**src/rtl/pipe_pkg.sv**
```systemverilog
// Shared types for the pipeline stall/flush controller: FSM states and the strobe bundle.
package pipe_pkg;

  localparam int LAT_W_DEF = 5;

  typedef enum logic {
    RUN     = 1'b0,
    MC_WAIT = 1'b1
  } pipe_state_t;

  typedef struct packed {
    logic en_pc;
    logic en_ifid;
    logic en_idex;
    logic en_exmem;
    logic en_memwb;
    logic clr_ifid;
    logic clr_idex;
    logic clr_exmem;
    logic clr_memwb;
  } strobes_t;

  localparam strobes_t STB_DEFAULT = 9'b1_1111_0000;
  localparam strobes_t STB_RESET   = 9'b0_0000_1111;

endpackage

```
**src/rtl/pipe_ctrl_mc_countdown.sv**
```systemverilog
// Multi-cycle op countdown: load, saturating decrement, end-of-op flag.
// o_zero means the count reaches zero at the coming edge, so the current cycle is the capture cycle.
module mc_countdown #(
  parameter int W = 5
) (
  input  logic         clk,
  input  logic         rst,
  input  logic         i_load,
  input  logic [W-1:0] i_load_val,
  input  logic         i_dec,
  output logic         o_zero
);

  logic [W-1:0] r_cnt;

  always_ff @(posedge clk) begin
    if (rst) begin
      r_cnt <= '0;
    end else if (i_load) begin
      r_cnt <= i_load_val;
    end else if (i_dec && (r_cnt != '0)) begin
      r_cnt <= r_cnt - W'(1);
    end
  end

  assign o_zero = (r_cnt <= W'(1));

endmodule

```
**src/rtl/pipe_ctrl.sv**
```systemverilog
// Pipeline stall/flush controller; strobes are combinational (0-cycle) from state and hazards.
// Optional stall-cycle counter and stall_cnt port with PIPE_CTRL_PERF_EN.
module pipe_ctrl
  import pipe_pkg::*;
#(
  parameter int LAT_W = LAT_W_DEF
`ifdef PIPE_CTRL_PERF_EN
  ,
  parameter int PERF_W = 32
`endif
) (
  input  logic             clk,
  input  logic             rst,
  input  logic             id_ld_hazard,
  input  logic             ex_redirect,
  input  logic             ex_mc_start,
  input  logic [LAT_W-1:0] ex_mc_lat,
  input  logic             mem_stall,
  output logic             en_pc,
  output logic             en_ifid,
  output logic             en_idex,
  output logic             en_exmem,
  output logic             en_memwb,
  output logic             clr_ifid,
  output logic             clr_idex,
  output logic             clr_exmem,
  output logic             clr_memwb
`ifdef PIPE_CTRL_PERF_EN
  ,
  output logic [PERF_W-1:0] stall_cnt
`endif
);

  pipe_state_t r_state;
  pipe_state_t w_state_nxt;
  strobes_t    w_stb;
  logic        w_enter;
  logic        w_busy;
  logic        w_zero;

  assign w_enter = (r_state == RUN) && ex_mc_start && (ex_mc_lat >= LAT_W'(2)) && !mem_stall;
  assign w_busy  = (r_state == MC_WAIT) && !w_zero;

  mc_countdown #(
    .W(LAT_W)
  ) u_mc_countdown (
    .clk       (clk),
    .rst       (rst),
    .i_load    (w_enter),
    .i_load_val(ex_mc_lat - LAT_W'(1)),
    .i_dec     (r_state == MC_WAIT),
    .o_zero    (w_zero)
  );

  always_ff @(posedge clk) begin
    if (rst) begin
      r_state <= RUN;
    end else begin
      r_state <= w_state_nxt;
    end
  end

  always_comb begin
    w_stb       = STB_DEFAULT;
    w_state_nxt = r_state;

    if (rst) begin
      w_stb = STB_RESET;
    end else if (mem_stall) begin
      w_stb.en_pc     = 1'b0;
      w_stb.en_ifid   = 1'b0;
      w_stb.en_idex   = 1'b0;
      w_stb.en_exmem  = 1'b0;
      w_stb.clr_memwb = 1'b1;
    end else if (w_enter || w_busy) begin
      // EX still computing: hold front end, drain MEM/WB, feed EX/MEM bubbles
      w_stb.en_pc     = 1'b0;
      w_stb.en_ifid   = 1'b0;
      w_stb.en_idex   = 1'b0;
      w_stb.clr_exmem = 1'b1;
      w_stb.en_memwb  = 1'b1;
    end else if (ex_redirect) begin
      w_stb.en_pc    = 1'b1;
      w_stb.clr_ifid = 1'b1;
      w_stb.clr_idex = 1'b1;
    end else if (id_ld_hazard) begin
      w_stb.en_pc    = 1'b0;
      w_stb.en_ifid  = 1'b0;
      w_stb.clr_idex = 1'b1;
    end

    case (r_state)
      RUN:     if (w_enter) w_state_nxt = MC_WAIT;
      MC_WAIT: if (w_zero && !mem_stall) w_state_nxt = RUN;
      default: w_state_nxt = RUN;
    endcase
  end

  assign en_pc     = w_stb.en_pc;
  assign en_ifid   = w_stb.en_ifid;
  assign en_idex   = w_stb.en_idex;
  assign en_exmem  = w_stb.en_exmem;
  assign en_memwb  = w_stb.en_memwb;
  assign clr_ifid  = w_stb.clr_ifid;
  assign clr_idex  = w_stb.clr_idex;
  assign clr_exmem = w_stb.clr_exmem;
  assign clr_memwb = w_stb.clr_memwb;

`ifdef PIPE_CTRL_PERF_EN
  logic [PERF_W-1:0] r_stall_cnt;

  always_ff @(posedge clk) begin
    if (rst) begin
      r_stall_cnt <= '0;
    end else if (!w_stb.en_pc) begin
      r_stall_cnt <= r_stall_cnt + PERF_W'(1);
    end
  end

  assign stall_cnt = r_stall_cnt;
`endif

endmodule

```
**config.mk**
```make
export PLATFORM = ihp-sg13g2
export DESIGN_NAME = pipe_ctrl
export DESIGN_NICKNAME = d
export VERILOG_FILES = /design/src/rtl/pipe_pkg.sv /design/src/rtl/pipe_ctrl_mc_countdown.sv /design/src/rtl/pipe_ctrl.sv
export SDC_FILE = /design/constraint.sdc
export NUM_CORES = 1
export LEC_CHECK = 0
export BUFFER_PORTS_ARGS = -buffer_cell sg13g2_buf_2
export CORE_AREA = 18 18 81 84
export DETAILED_ROUTE_END_ITERATION = 7
export DIE_AREA = 0 0 99 102
export PLACE_DENSITY_LB_ADDON = 0.05
export SLEW_MARGIN = 20
export SYNTH_ARGS = -nofsm -noshare
export SYNTH_HDL_FRONTEND = slang
export SYNTH_SLANG_ARGS = --single-unit
```
**constraint.sdc**
```tcl
create_clock -name clk -period 1.3 [get_ports clk]
set_input_delay 0.26 -clock clk [delete_from_list [all_inputs] [get_ports clk]]
set_output_delay 0.26 -clock clk [all_outputs]
set_load 0.005 [all_outputs]
```
**ihp-sg13g2_excerpts/config.mk**
```make
# From ihp-sg13g2/config.mk (excerpt)
# The design's config.mk overrides what is set with ?=.
export DONT_USE_CELLS += \
sg13g2_lgcp_1 \
sg13g2_sighold \
sg13g2_slgcp_1 \
sg13g2_dfrbp_2
export IO_PLACER_V ?= Metal2
export IO_PLACER_H ?= Metal3
export MIN_ROUTING_LAYER    ?= Metal2
export MAX_ROUTING_LAYER    ?= Metal5
```
**ihp-sg13g2_excerpts/tech.lef**
```lef
# From ihp-sg13g2/lef/sg13g2_tech.lef (excerpt)
LAYER Metal1
  TYPE ROUTING ;
  DIRECTION HORIZONTAL ;
  PITCH 0.42 ;
  WIDTH 0.16 ;
END Metal1
LAYER Metal2
  TYPE ROUTING ;
  DIRECTION VERTICAL ;
  PITCH 0.48 ;
  WIDTH 0.20 ;
END Metal2
LAYER Metal3
  TYPE ROUTING ;
  DIRECTION HORIZONTAL ;
  PITCH 0.42 ;
  WIDTH 0.20 ;
END Metal3
LAYER Metal4
  TYPE ROUTING ;
  DIRECTION VERTICAL ;
  PITCH 0.48 ;
  WIDTH 0.20 ;
END Metal4
LAYER Metal5
  TYPE ROUTING ;
  DIRECTION HORIZONTAL ;
  PITCH 0.42 ;
  WIDTH 0.20 ;
END Metal5
# From ihp-sg13g2/lef/sg13g2_stdcell.lef (excerpt)
SITE CoreSite
  CLASS CORE ;
  SIZE 0.48 BY 3.78 ;
END CoreSite
```
**ihp-sg13g2_excerpts/setRC.tcl**
```tcl
# From ihp-sg13g2/setRC.tcl (excerpt)
# kohm/um and pF/um, for estimates until the routed wires are extracted.
set_layer_rc -layer Metal2 -resistance 2.53519E-03 -capacitance 1.69121E-04
set_layer_rc -layer Metal3 -resistance 1.54329E-03 -capacitance 1.82832E-04
set_layer_rc -layer Metal4 -resistance 6.31424E-04 -capacitance 1.66454E-04
set_layer_rc -layer Metal5 -resistance 6.84051E-04 -capacitance 8.57431E-05
set_wire_rc -signal -resistance 2.07259E-03 -capacitance 1.73072E-04
set_wire_rc -clock -resistance 2.48603E-03 -capacitance 1.44812E-04
```
**ihp-sg13g2_excerpts/cells.lib**
```liberty
/* Excerpt of the cell library that the flow read, with its values unchanged. Cells: for some kinds
   of gate, the type with the most instances after synthesis of run 1. Some cells of the worst setup
   path after synthesis of run 1 are included. Delay tables are given for some arcs of that path,
   cut to the rows and columns near its slews and loads. Where several tables fit an arc's edges,
   the slowest sets its delay; tables that set no delay on this path are left out. The other tables
   are samples, cut to their first index points. Everything else is left out. */
/* ihp-sg13g2/lib/sg13g2_stdcell_typ_1p20V_25C.lib */
library (sg13g2_stdcell_typ_1p20V_25C) {
  delay_model : table_lookup;
  capacitive_load_unit (1,pf);
  leakage_power_unit : "1pW";
  time_unit : "1ns";
  voltage_unit : "1V";
  nom_temperature : 25;
  nom_voltage : 1.2;
  operating_conditions (sg13g2_stdcell_typ_1p20V_25C) {
    process : 1;
    temperature : 25;
    voltage : 1.2;
  }
  lu_table_template (TIMING_DELAY_7x7ds1) {
    variable_1 : input_net_transition;
    variable_2 : total_output_net_capacitance;
  }
  power_lut_template (passive_POWER_7x1ds1) {
    variable_1 : input_transition_time;
  }
  cell (sg13g2_a21oi_1) {
    area : 9.072;
    cell_leakage_power : 114.477;
    pin (Y) {
      direction : "output";
      function : "!((A1*A2)+B1)";
    }
    pin (A1) {
      direction : "input";
      capacitance : 0.00301392;
    }
    pin (A2) {
      direction : "input";
      capacitance : 0.00304949;
    }
    pin (B1) {
      direction : "input";
      capacitance : 0.00287829;
    }
  }
  cell (sg13g2_buf_1) {
    area : 7.2576;
    pin (X) {
      direction : "output";
      function : "A";
      timing () {
        related_pin : "A";
        timing_sense : positive_unate;
        timing_type : combinational;
        cell_rise (TIMING_DELAY_7x7ds1) {
          index_1 ("0.0186, 0.0966, 0.174, 0.3294");
          index_2 ("0.001, 0.0234, 0.039");
          values ( \
            "0.0497009, 0.115315, 0.158891", \
            "0.0829743, 0.149228, 0.192875", \
            "0.103788, 0.170779, 0.214343", \
            "0.132908, 0.202704, 0.246186" \
          );
        }
      }
    }
    pin (A) {
      direction : "input";
      capacitance : 0.00226339;
    }
  }
  cell (sg13g2_dfrbpq_1) {
    area : 48.9888;
    cell_leakage_power : 510.516;
    pin (Q) {
      direction : "output";
      function : "IQ";
    }
    pin (CLK) {
      direction : "input";
      capacitance : 0.00276968;
      internal_power () {
        rise_power (passive_POWER_7x1ds1) {
          index_1 ("0.0186, 0.0966");
          values ( \
            "0.0110468, 0.0106605" \
          );
        }
      }
    }
    pin (D) {
      direction : "input";
      capacitance : 0.00141962;
    }
    pin (RESET_B) {
      direction : "input";
      capacitance : 0.00508666;
    }
    ff (IQ,IQN) {
      clear : "RESET_B'";
      clocked_on : "CLK";
      next_state : "D";
    }
  }
  cell (sg13g2_inv_1) {
    area : 5.4432;
    cell_leakage_power : 63.0032;
    pin (Y) {
      direction : "output";
      function : "!(A)";
    }
    pin (A) {
      direction : "input";
      capacitance : 0.00286745;
    }
  }
  cell (sg13g2_nor2_1) {
    area : 7.2576;
    cell_leakage_power : 82.9235;
    pin (Y) {
      direction : "output";
      function : "!(A+B)";
    }
    pin (A) {
      direction : "input";
      capacitance : 0.00304068;
    }
    pin (B) {
      direction : "input";
      capacitance : 0.00291906;
    }
  }
  cell (sg13g2_nor3_1) {
    area : 9.072;
    pin (Y) {
      direction : "output";
      function : "!(A+B+C)";
      timing () {
        related_pin : "B";
        timing_sense : negative_unate;
        timing_type : combinational;
        cell_rise (TIMING_DELAY_7x7ds1) {
          index_1 ("0.0966, 0.174");
          index_2 ("0.001, 0.0234");
          values ( \
            "0.0964829, 0.298894", \
            "0.112423, 0.325133" \
          );
        }
      }
    }
    pin (A) {
      direction : "input";
      capacitance : 0.00301098;
    }
    pin (B) {
      direction : "input";
      capacitance : 0.00302226;
    }
    pin (C) {
      direction : "input";
      capacitance : 0.00289876;
    }
  }
  cell (sg13g2_o21ai_1) {
    area : 9.072;
    cell_leakage_power : 126.64;
    pin (Y) {
      direction : "output";
      function : "!((A1+A2)*B1)";
      timing () {
        related_pin : "B1";
        timing_sense : negative_unate;
        timing_type : combinational;
        when : "(!A1 * A2)";
        cell_fall (TIMING_DELAY_7x7ds1) {
          index_1 ("0.0186, 0.0966");
          index_2 ("0.001, 0.0234, 0.039");
          values ( \
            "0.0305325, 0.125421, 0.189685", \
            "0.0513187, 0.164905, 0.230136" \
          );
        }
      }
    }
    pin (A1) {
      direction : "input";
      capacitance : 0.00337155;
    }
    pin (A2) {
      direction : "input";
      capacitance : 0.0033406;
    }
    pin (B1) {
      direction : "input";
      capacitance : 0.00320963;
    }
  }
  cell (sg13g2_or4_1) {
    area : 14.5152;
    pin (X) {
      direction : "output";
      function : "(A+B+C+D)";
      timing () {
        related_pin : "A";
        timing_sense : positive_unate;
        timing_type : combinational;
        cell_fall (TIMING_DELAY_7x7ds1) {
          index_1 ("0.0186, 0.0966");
          index_2 ("0.001, 0.0234");
          values ( \
            "0.186325, 0.273292", \
            "0.21251, 0.299456" \
          );
        }
      }
    }
    pin (A) {
      direction : "input";
      capacitance : 0.00258785;
    }
    pin (B) {
      direction : "input";
      capacitance : 0.00249715;
    }
    pin (C) {
      direction : "input";
      capacitance : 0.00246439;
    }
    pin (D) {
      direction : "input";
      capacitance : 0.00238229;
    }
  }
}
```
The excerpt's cells in the synthesized netlist of run 1
{"cell_type": "o21ai_1", "count": 8, "area_um2": 72.6}
{"cell_type": "dfrbpq_1", "count": 6, "area_um2": 293.9}
{"cell_type": "inv_1", "count": 6, "area_um2": 32.7}
{"cell_type": "a21oi_1", "count": 5, "area_um2": 45.4}
{"cell_type": "nor2_1", "count": 5, "area_um2": 36.3}
{"cell_type": "nor3_1", "count": 4, "area_um2": 36.3}
{"cell_type": "or4_1", "count": 2, "area_um2": 29.0}
{"cell_type": "buf_1", "count": 1, "area_um2": 7.3}
{"cell_type": "types not in the excerpt (16)", "count": 28, "area_um2": 290.3}
{"cell_type": "all cells", "count": 65, "area_um2": 843.7}

Slew, load and delay along the worst setup path after synthesis of run 1
Ideal clock, no wire load.
{"block": "synth_path_start", "path_type": "input-to-output", "port_arrival_ns": 0.2600}
{"cell_type": "or4_1", "pins": "A to X", "edges": "fall to fall", "input_slew_ns": 0.0000, "output_load_pF": 0.0053, "arc_delay_ns": 0.1969, "out_arrival_ns": 0.4569}
{"cell_type": "nand3_1", "pins": "C to Y", "edges": "fall to rise", "input_slew_ns": 0.0495, "output_load_pF": 0.0123, "arc_delay_ns": 0.0787, "out_arrival_ns": 0.5356}
{"cell_type": "o21ai_1", "pins": "B1 to Y", "edges": "rise to fall", "input_slew_ns": 0.0741, "output_load_pF": 0.0124, "arc_delay_ns": 0.1005, "out_arrival_ns": 0.6361}
{"cell_type": "nor3_1", "pins": "B to Y", "edges": "fall to rise", "input_slew_ns": 0.1030, "output_load_pF": 0.0073, "arc_delay_ns": 0.1549, "out_arrival_ns": 0.7910}
{"cell_type": "buf_1", "pins": "A to X", "edges": "rise to rise", "input_slew_ns": 0.1354, "output_load_pF": 0.0050, "arc_delay_ns": 0.1053, "out_arrival_ns": 0.8963}
{"block": "synth_path_end", "t_arrival_ns": 0.8963, "required_time_ns": 1.0400, "slack_ns": 0.1437}

==> impl_results.md, run 1 <==
- Core area: 0.00401 sq mm
- Synthesis-stage register bit count: 6
- Worst Path Required: 1.04 ns
- Slowest cell on crit path: or4_1
- Via density: 5.19
- Synth Warn #: 1
- Gp weighted congestion: roughly 0.47
- Metal4 usage: 0%
- Starting Density: 21.0%
- Switching part of the total power: 22.5%
- Post-synthesis cell count: 65
- Main combinational cell family by area after synthesis: simple AND/OR/NAND/NOR gates
- Period utilisation layout: slightly below 100%
- Synth Area per Inst: 13.0 sq um
- Share of cells above drive strength 1: 28.4%
- CTS tree: done
- Top-Level Pins: 20
- Remaining DRCs: 0
- CP Data Arrival Time: 0.99 ns
- Clock-pin slew on the worst setup and hold paths: approximately 0.040 ns
- Critical path class: in -> out
- Rel. slew slack: 93.7%
- Min-Delay Path Class: in -> reg
- PD cells: 408 mW/mm^2
- Ant diodes: 0
- Crit-path max cell delay: 0.21 ns
- Layout area overhead: 41.7%
- Post-synth top area share: 34.8%
- Die Height: about 100 um
- Fin. max-slew vios: 0
- Filler cells: slightly below 300
- Port buffer count: 19
- Power share of the combinational group: 24.8%
- Sequential Power Share: between 50% and 60%
- Final #Nets: approximately 120
- Simple-gate share of the synthesized area: between 30 and 40%
- Post-Synthesis Cell Area: 844 sq um
- Status: completed
- Hold Fails Final Rpt: 0
- Sequential fraction of the synthesis area: 34.8%
- Compound-Gate Fraction of Synth Area: between 10% and 20%
- F_max: 0.800 GHz
- Final design utilization: between 20% and 30%
- Final wirelength: a little over 2000 um
- First-pass GRT wire length: 3270 um
- Synth area leader: dfrbpq_1
- Startpoint Class: input port
- Drt first-iter violations: 24
- Area of the multi-input gates: 503 sq um
- Synth area leaders: dfrbpq_1, o21ai_1, a21oi_1, nand3_1, nor2_1
- Total CTS buffers: 3
- Max rail drop VDD: 0.00140 V
- WL per Instance: 20.3 um
- Largest net degree at the start of global routing: 8
- CP cell instances: buf_8, or4_1, nand3_1, o21ai_1, buf_1, o21ai_1, buf_2
- Actual slew at the worst max-slew pin: 0.158 ns
- Worst setup EP type: output pin
- Seq. cell area: ~300 sq um
- GR peak layer: Metal2
- Pre-CTS setup slack: 0.0174 ns
- Synth cell count leaders: o21ai_1, dfrbpq_1, inv_1
- Clock buffer depth: 2
- Yosys cell types: 24
- Final WS setup: 0.0505 ns
- Tapcell count: 0
- Root Driver: buf_2
- Clock share of power: 17.6%
- Row cnt: 17
- Sw power: between 0.1 and 0.15 mW
- HPWL Detailed: 1700 um
- Worst skew pair latency: 0.14 ns
- RSZ-0062 raised after global routing: yes
- Post-synthesis mux area share: 0%
- Initial antenna violation count: 0
- Internal: 0.378 mW
- Lkg Pwr: 176 nW
- Drt pass-1 iters: 4
- Die footprint: 0.0101 sq mm
- Htree depth: 1
- Metal2 usage: 7.71%
- Via count: between 500 and 600
- Post-synthesis xor/xnor area fraction: 1.72%
- MaxCap Viol Count: 0
- Hold Buf Count CTS: 0
- Final setup fails: 0
- Worst clock skew: 0.000725 ns
- Vias in the first global route: 539
- Remaining antenna violation count: 0
- Most frequent cell after synthesis: o21ai_1
- TritonCTS Sinks: 6
- Max-fanout violation count: 0
- Total grt overflow: 0
- Minimum clock period: ~1.2 ns
- Overall Global Routing Usage: 3.06%
- Critical path peak fanout: 3
- Metal3 usage in global routing: 4.79%
- Worst hold slack: between 0.2 and 0.3 ns
- Crit-path most repeated cell: o21ai_1
- Post-synth top flop: dfrbpq_1
- Chip width: 99 um
-- worst paths after layout --
path,to,start,depth (start not counted),slack (ns)
hold / removal,r_state,rst,2,0.28
setup reg to reg,u_mc_countdown.r_cnt[0],r_state,5,0.40
setup / recovery,clr_ifid,ex_mc_lat[4],7,0.05
hold reg to reg,r_state,r_state,2,0.35
-- layout make-up --
class,instances,area share [%]
inverter,6,2.73
timing repair buffer,31,24.3
clock buffer,3,2.28
multi-input combinational,50,42.0
sequential,6,25.0
tie,6,3.64
-- critical path, delay by kind of cell --
family | cells | cell delay [ns]
buffers and inverters | 3 | 0.27
and+or+nand+nor | 2 | 0.27
AOI/OAI and AO/OA | 2 | 0.19
-- state kept, by name, indices dropped and copies added, names as in the netlist --
signal	flops
r_state	1
u_mc_countdown.r_cnt	5
-- power groups by stage --
stage,Clock [mW],Sequential [mW],Combinational (mW)
global placement,0,0.283,0.105
global route,0.0993,0.283,0.136
CTS,0.0899,0.279,0.104
floorplan,0,0.280,0.0586
detailed placement,0,0.282,0.103
finish,0.0859,0.281,0.121
-- logic make-up after synthesis --
| family | count (synthesis) |
|---|---|
| AND/OR/NAND/NOR | 33 |
| buffers and inverters | 8 |
| XOR/XNOR | 1 |
| other | 1 |
| AO/OA/AOI/OAI | 16 |
| flip-flops | 6 |
-- per-layer routing --
metal | share of wire [%] | wire [um] | vias to the layer above
Metal1 | - | - | 300
Metal2 | 57 | 1190 | 223
Metal3 | 42 | 862 | 6
Metal4 | 0.92 | 19 | 0
Metal5 | 0 | 0 | -
-- cell usage in the layout, fill, tap and decap left out, drive strengths merged --
cell type   n
and3        2
a21o        1
nor3        4
a21oi       5
or4         2
nand2       4
nor2        5
nand2b      2
nand3       4
a221oi      2
inv         6
nor2b       2
tiehi       6
o21ai       8
buf        34
or3         2
dfrbpq      6
nor4        1
nand4       1
xor2        1
and2        1
or2         3
-- stage by stage --
| stage | TNS, ns | power (mW) | instances | instance area (sq um) |
|---|---|---|---|---|
| finish | 0 | 0.488 | 102 | 1200 |
| global route | -0.0185 | 0.518 | 102 | 1200 |
| CTS | 0 | 0.472 | 95 | 1090 |
| detailed placement | 0 | 0.384 | 92 | 1070 |
| global placement | 0 | 0.388 | 92 | 1070 |
| floorplan | 0 | 0.338 | 70 | 880 |
-- repair_timing --
item / CTS / global route
setup buffers: 0 / 7
endpoints found under the setup margin: 0 / 6
resized for setup: 0 / 8
Note: power is estimated with default switching activity, not from simulation.
==> run 2, diff against run 1 <==
Settings changed: CTS_BUF_LIST from default to sg13g2_buf_4.
==> impl_results.md, run 2 (synthesized netlist as in run 1, its figures left out) <==
- Status: completed
- Biggest regs: u_mc_countdown.r_cnt: 5 flops, r_state: 1 flops
- Critical path class: in -> out
- Final wirelength: 2060 um (-0.29%)
- Largest register FFs: 5 (unchanged)
- TritonCTS Sinks: 6 (unchanged)
- Fin. max-slew vios: 0 (unchanged)
- Minimum clock period: 1.25 ns (+0.000784 ns)
- Drt pass-1 iters: 4 (unchanged)
- Via count: 519 (-1.9%)
- PD cells: 437 mW/mm^2 (+7.1%)
- Final setup fails: 0 (unchanged)
- CTS tree: done
- Final #Nets: 115 (unchanged)
- MaxCap Viol Count: 0 (unchanged)
- RSZ-0062 raised after global routing: yes
- CP cell instances: buf_8, or4_1, nand3_1, o21ai_1, buf_1, o21ai_1, buf_2
- GR peak layer: Metal2
- Metal2 usage: 7.57% (-0.14 points)
- Root Driver: buf_4
- WP buf/inv: 3 (unchanged)
- Metal4 usage: 0% (unchanged)
- Metal3 usage in global routing: 4.68% (-0.11 points)
- Top-Level Pins: 20 (unchanged)
- Tapcell count: 0 (unchanged)
- Clock buffer depth: 2 (unchanged)
- Worst Path Required: 1.04 ns (about the same)
- Remaining DRCs: 0 (unchanged)
- WL per Instance: 20.2 um (-0.29%)
- Total CTS buffers: 3 (unchanged)
- Max rail drop VDD: 0.00130 V (-7.0%)
- Drt first-iter violations: 31 (+29%)
- CP Data Arrival Time: 0.99 ns (about the same)
- Htree depth: 1 (unchanged)
- Min-Delay Path Class: in -> reg
- HPWL Detailed: 1700 um (unchanged)
- Vias in the first global route: 539 (unchanged)
- Core area: 0.00401 sq mm (unchanged)
- Commonest non-fill, non-tap cell in the layout: buf_2
- Commonest cells after routing, fill and taps aside: buf_2, buf_1, o21ai_1, inv_1, tiehi
- Worst hold slack: 0.270 ns (-0.0134 ns)
- Port buffer count: 19 (unchanged)
- Worst clock skew: 0.00137 ns (+0.000648 ns)
- Critical path peak fanout: 3 (unchanged)
- Row cnt: 17 (unchanged)
- Final setup TNS: 0 ns (unchanged)
- Hold Fails Final Rpt: 0 (unchanged)
- Remaining antenna violation count: 0 (unchanged)
- Chip width: 99 um (unchanged)
- Rel. slew slack: 93.7% (about the same)
- Slowest cell on crit path: or4_1
- Worst skew pair latency: 0.16 ns (+0.02 ns)
- Ant diodes: 0 (unchanged)
- Share of cells above drive strength 1: 29.4% (+0.98 points)
- Actual slew at the worst max-slew pin: 0.157 ns (-0.000755 ns)
- Worst setup EP type: output pin
- Hold Buf Count CTS: 0 (unchanged)
- Die Height: 102 um (unchanged)
- Crit-path max cell delay: 0.21 ns (about the same)
- Initial antenna violation count: 0 (unchanged)
- Via density: 5.09 (-1.9%)
- Overall Global Routing Usage: 2.99% (-0.063 points)
- Largest net degree at the start of global routing: 8 (unchanged)
- Die footprint: 0.0101 sq mm (unchanged)
- Max-fanout violation count: 0 (unchanged)
- Startpoint Class: input port
- First-pass GRT wire length: 3250 um (-0.64%)
- Kind of cell adding the most delay to the critical path: buffers and inverters
- Starting Density: 21.0% (unchanged)
- Largest Register: u_mc_countdown.r_cnt
- Period utilisation layout: 96.2% (about the same)
- F_max: 0.800 GHz (about the same)
- Lkg Pwr: 176 nW (-0.12%)
- Layout area overhead: 44.3%
- Clock-pin slew on the worst setup and hold paths: 0.03 ns (about the same)
- Gp weighted congestion: 0.466 (unchanged)
- Crit-path most repeated cell: o21ai_1
- Total grt overflow: 0 (unchanged)
-- run 2: cell types whose count changed in the layout (fill, tap and decap cells not counted) --
cell and delta:
a21oi_1 -1, a21oi_2 +1, buf_2 -3, buf_4 +3
-- run 2: layout make-up --
class	instances	area, sq um
Multi-Input combinational cell	50	508
Fill cell	293	2790
Inverter	6	32.7
Clock buffer	3	43.5
Sequential cell	6	299
Timing Repair Buffer	31	290
Tie cell	6	43.5
-- run 2: routing by layer --
| layer | wire length (um) | part of all wire, % | vias up |
|---|---|---|---|
| Metal1 | - | - | 300 |
| Metal2 | 1210 | 59 | 215 |
| Metal3 | 847 | 41 | 4 |
| Metal4 | 8 | 0.39 | 0 |
| Metal5 | 0 | 0 | - |
-- run 2: what timing repair did --
action | CTS | global route
resized for setup | 0 | 9
setup buffers | 0 | 7
endpoints found under the setup margin | 0 | 6
-- run 2: power breakdown --
group | switching, mW | internal (mW) | total (mW)
Sequential | 0.00984 | 0.272 | 0.282
Combinational | 0.0602 | 0.0622 | 0.122
Clock | 0.0442 | 0.0840 | 0.128
-- run 2: final timing paths --
path | from | depth (start not counted) | endpoint | slack [ns]
worst max-delay path | ex_mc_lat[4] | 7 | clr_ifid | 0.05
worst min-delay path | rst | 2 | r_state | 0.27
worst max register to register | r_state | 5 | u_mc_countdown.r_cnt[0] | 0.38
worst min register to register | r_state | 2 | r_state | 0.36
-- run 2: through the flow --
stage | total power, mW | cells | worst slack [ns] | util [%] | area (sq um)
after CTS | 0.514 | 95 | 0.00139 | 27.7 | 1110
after global placement | 0.388 | 92 | 0.0590 | 26.6 | 1070
after global routing | 0.560 | 102 | -0.00734 | 30.4 | 1220
final | 0.532 | 102 | 0.0497 | 30.4 | 1220
after floorplan | 0.338 | 70 | 0.144 | - | 880
after detailed placement | 0.384 | 92 | 0.0174 | 26.6 | 1070
==> run 3, diff against run 2 <==
Settings changed: CAP_MARGIN from default to 10, CELL_PAD_IN_SITES_DETAIL_PLACEMENT from default to 1, CELL_PAD_IN_SITES_GLOBAL_PLACEMENT from default to 2.
==> impl_results.md, run 3 (synthesized netlist as in run 1, its figures left out) <==
- CP Data Arrival Time: 0.98 ns (about the same)
- Root Driver: buf_4
- Hold Buf Count CTS: 0 (unchanged)
- Slowest cell on crit path: nor4_2
- CTS tree: done
- Total CTS buffers: 3 (unchanged)
- Hold depth: 2 (unchanged)
- Layout area overhead: 38.7%
- Actual slew at the worst max-slew pin: 0.216 ns (+0.0593 ns)
- Worst setup EP type: output pin
- Post-route cell area: 0.00117 sq mm (-3.9%)
- Die footprint: 0.0101 sq mm (unchanged)
- CP cell instances: nor4_2, buf_1, inv_1, a21oi_1, o21ai_1, buf_2
- Switching part of the total power: 22.1% (+0.63 points)
- Hold Fails Final Rpt: 0 (unchanged)
- Total power: 0.527 mW (-1.0%)
- Crit-path max cell delay: 0.20 ns (about the same)
- Filler cells: 323 (+10%)
- Worst clock skew: 0.000253 ns (-0.00112 ns)
- Tapcell count: 0 (unchanged)
- Kind of cell adding the most delay to the critical path: buffers and inverters
- WP buf/inv: 3 (unchanged)
- Drt first-iter violations: 22 (-29%)
- Largest Register: u_mc_countdown.r_cnt
- Sw power: 0.116 mW (+1.9%)
- Row cnt: 17 (unchanged)
- Chip width: 99 um (unchanged)
- PD cells: 450 mW/mm^2 (+3.0%)
- HPWL Detailed: 1790 um (+5.3%)
- Max-fanout violation count: 0 (unchanged)
- Fin. max-slew vios: 0 (unchanged)
- Via count: 520 (+0.19%)
- Status: completed
- Total grt overflow: 0 (unchanged)
- Ant diodes: 0 (unchanged)
- Worst Reg-to-Reg Cells: 5 (unchanged)
- Commonest cells after routing, fill and taps aside: buf_2, buf_1, o21ai_1, inv_1, tiehi
- Gp weighted congestion: 0.488 (+4.6%)
- Max rail drop VDD: 0.00570 V (+340%)
- Startpoint Class: flip-flop
- Share of cells above drive strength 1: 30.3% (+0.89 points)
- Metal3 wire length: 911 um (+7.6%)
- Vias in the first global route: 578 (+7.2%)
- Commonest non-fill, non-tap cell in the layout: buf_2
- Htree depth: 1 (unchanged)
- Metal4 Wirelength: 0 um (-100%)
- Final wirelength: 2190 um (+6.2%)
- Lkg Pwr: 171 nW (-2.8%)
- Starting Density: 21.0% (unchanged)
- Minimum clock period: 1.24 ns (-0.00770 ns)
- Reg2reg start: u_mc_countdown.r_cnt[1]
- WL per Instance: 22.1 um (+9.4%)
- Port buffer count: 19 (unchanged)
- Remaining antenna violation count: 0 (unchanged)
- Die Height: 102 um (unchanged)
- Critical path peak fanout: 3 (unchanged)
- Largest register FFs: 5 (unchanged)
- Initial antenna violation count: 0 (unchanged)
- Internal: 0.410 mW (-1.8%)
- Clock-pin slew on the worst setup and hold paths: 0.03 ns (about the same)
- Min-Delay Path Class: in -> reg
- Biggest regs: u_mc_countdown.r_cnt: 5 flops, r_state: 1 flops
- Largest net degree at the start of global routing: 8 (unchanged)
- F_max: 0.805 GHz (+0.62%)
- First-pass GRT wire length: 3420 um (+5.3%)
- Power share of the combinational group: 21.8% (-1.2 points)
- Routed Metal2 length: 1280 um (+5.9%)
- Clock buffer depth: 2 (unchanged)
- Worst Path Required: 1.04 ns (about the same)
- Core area: 0.00401 sq mm (unchanged)
- Sequential Power Share: 53.5% (+0.6 points)
- Drt pass-1 iters: 2 (-2)
- Post-DP Area: 0.00107 sq mm (+0.68%)
- Critical path class: reg -> out
- Final #Nets: 112 (-2.6%)
- Top-Level Pins: 20 (unchanged)
- CP Launch Point: u_mc_countdown.r_cnt[1]
- Final setup fails: 0 (unchanged)
- Min-delay src: rst
- DR top layer: Metal3
- TritonCTS Sinks: 6 (unchanged)
- Clock share of power: 24.7% (+0.6 points)
- Remaining DRCs: 0 (unchanged)
- Overall Global Routing Usage: 3.26% (+0.27 points)
- Worst skew pair latency: 0.16 ns (about the same)
- Rel. slew slack: 91.4% (-2.4 points)
- Period utilisation layout: 95.6% (-0.59 points)
- MaxCap Viol Count: 0 (unchanged)
- Crit path depth: 6 (-1)
- Via density: 5.25 (+3.2%)
==> run 3: cell count changes in the layout (fill, tap and decap cells not counted) <==
cell / change
nor2_2: +1
a21oi_1: +1
a21oi_2: -1
buf_1: -2
nor3_2: +1
buf_2: +1
nor2_1: -1
nor3_1: -1
buf_8: -2
==> run 3: what timing repair did <==
item / in CTS / in global routing
gates resized for setup: 1 / 6
pin swaps: 0 / 2
setup endpoints to repair: 5 / 5
setup buffers: 0 / 3
gates cloned: 0 / 0
==> run 3: final timing paths <==
kind,slack [ns],to
worst min-delay path,0.27,u_mc_countdown.r_cnt[4]
worst min register to register,0.36,r_state
worst max register to register,0.41,u_mc_countdown.r_cnt[3]
worst max-delay path,0.06,clr_exmem
==> run 3: area by class of cell <==
class	count	area (sq um)	area share, %
Multi-Input combinational cell	50	513	43.9
Sequential cell	6	299	25.6
Timing Repair Buffer	28	238	20.3
Clock buffer	3	43.5	3.72
Tie cell	6	43.5	3.72
Inverter	6	32.7	2.79
==> run 3: routing by layer <==
layer   vias to the layer above  track usage [%]
Metal1                      296                -
Metal2                      224             8.65
Metal3                        0             4.79
Metal4                        0                0
Metal5                        -                0
==> run 3: metrics by stage <==
step           TNS (ns)  cells  hold WS [ns]  worst slack [ns]  utilization [%]
3_5_place_dp          0     93         0.349            0.0172             26.8
2_1_floorplan         0     70         0.303             0.144                -
5_1_grt         -0.0596     99         0.282           -0.0174             29.2
6_report              0     99         0.270            0.0574             29.2
3_3_place_gp          0     93         0.347            0.0580             26.8
4_1_cts               0     96         0.268            0.0188             28.1
==> run 3: power by group through the flow <==
stage,registers [mW],logic [mW],clock network [mW]
after floorplan,0.280,0.0586,0
after global placement,0.282,0.107,0
after detailed placement,0.282,0.105,0
after CTS,0.281,0.108,0.132
after global routing,0.284,0.131,0.144
final,0.282,0.115,0.130
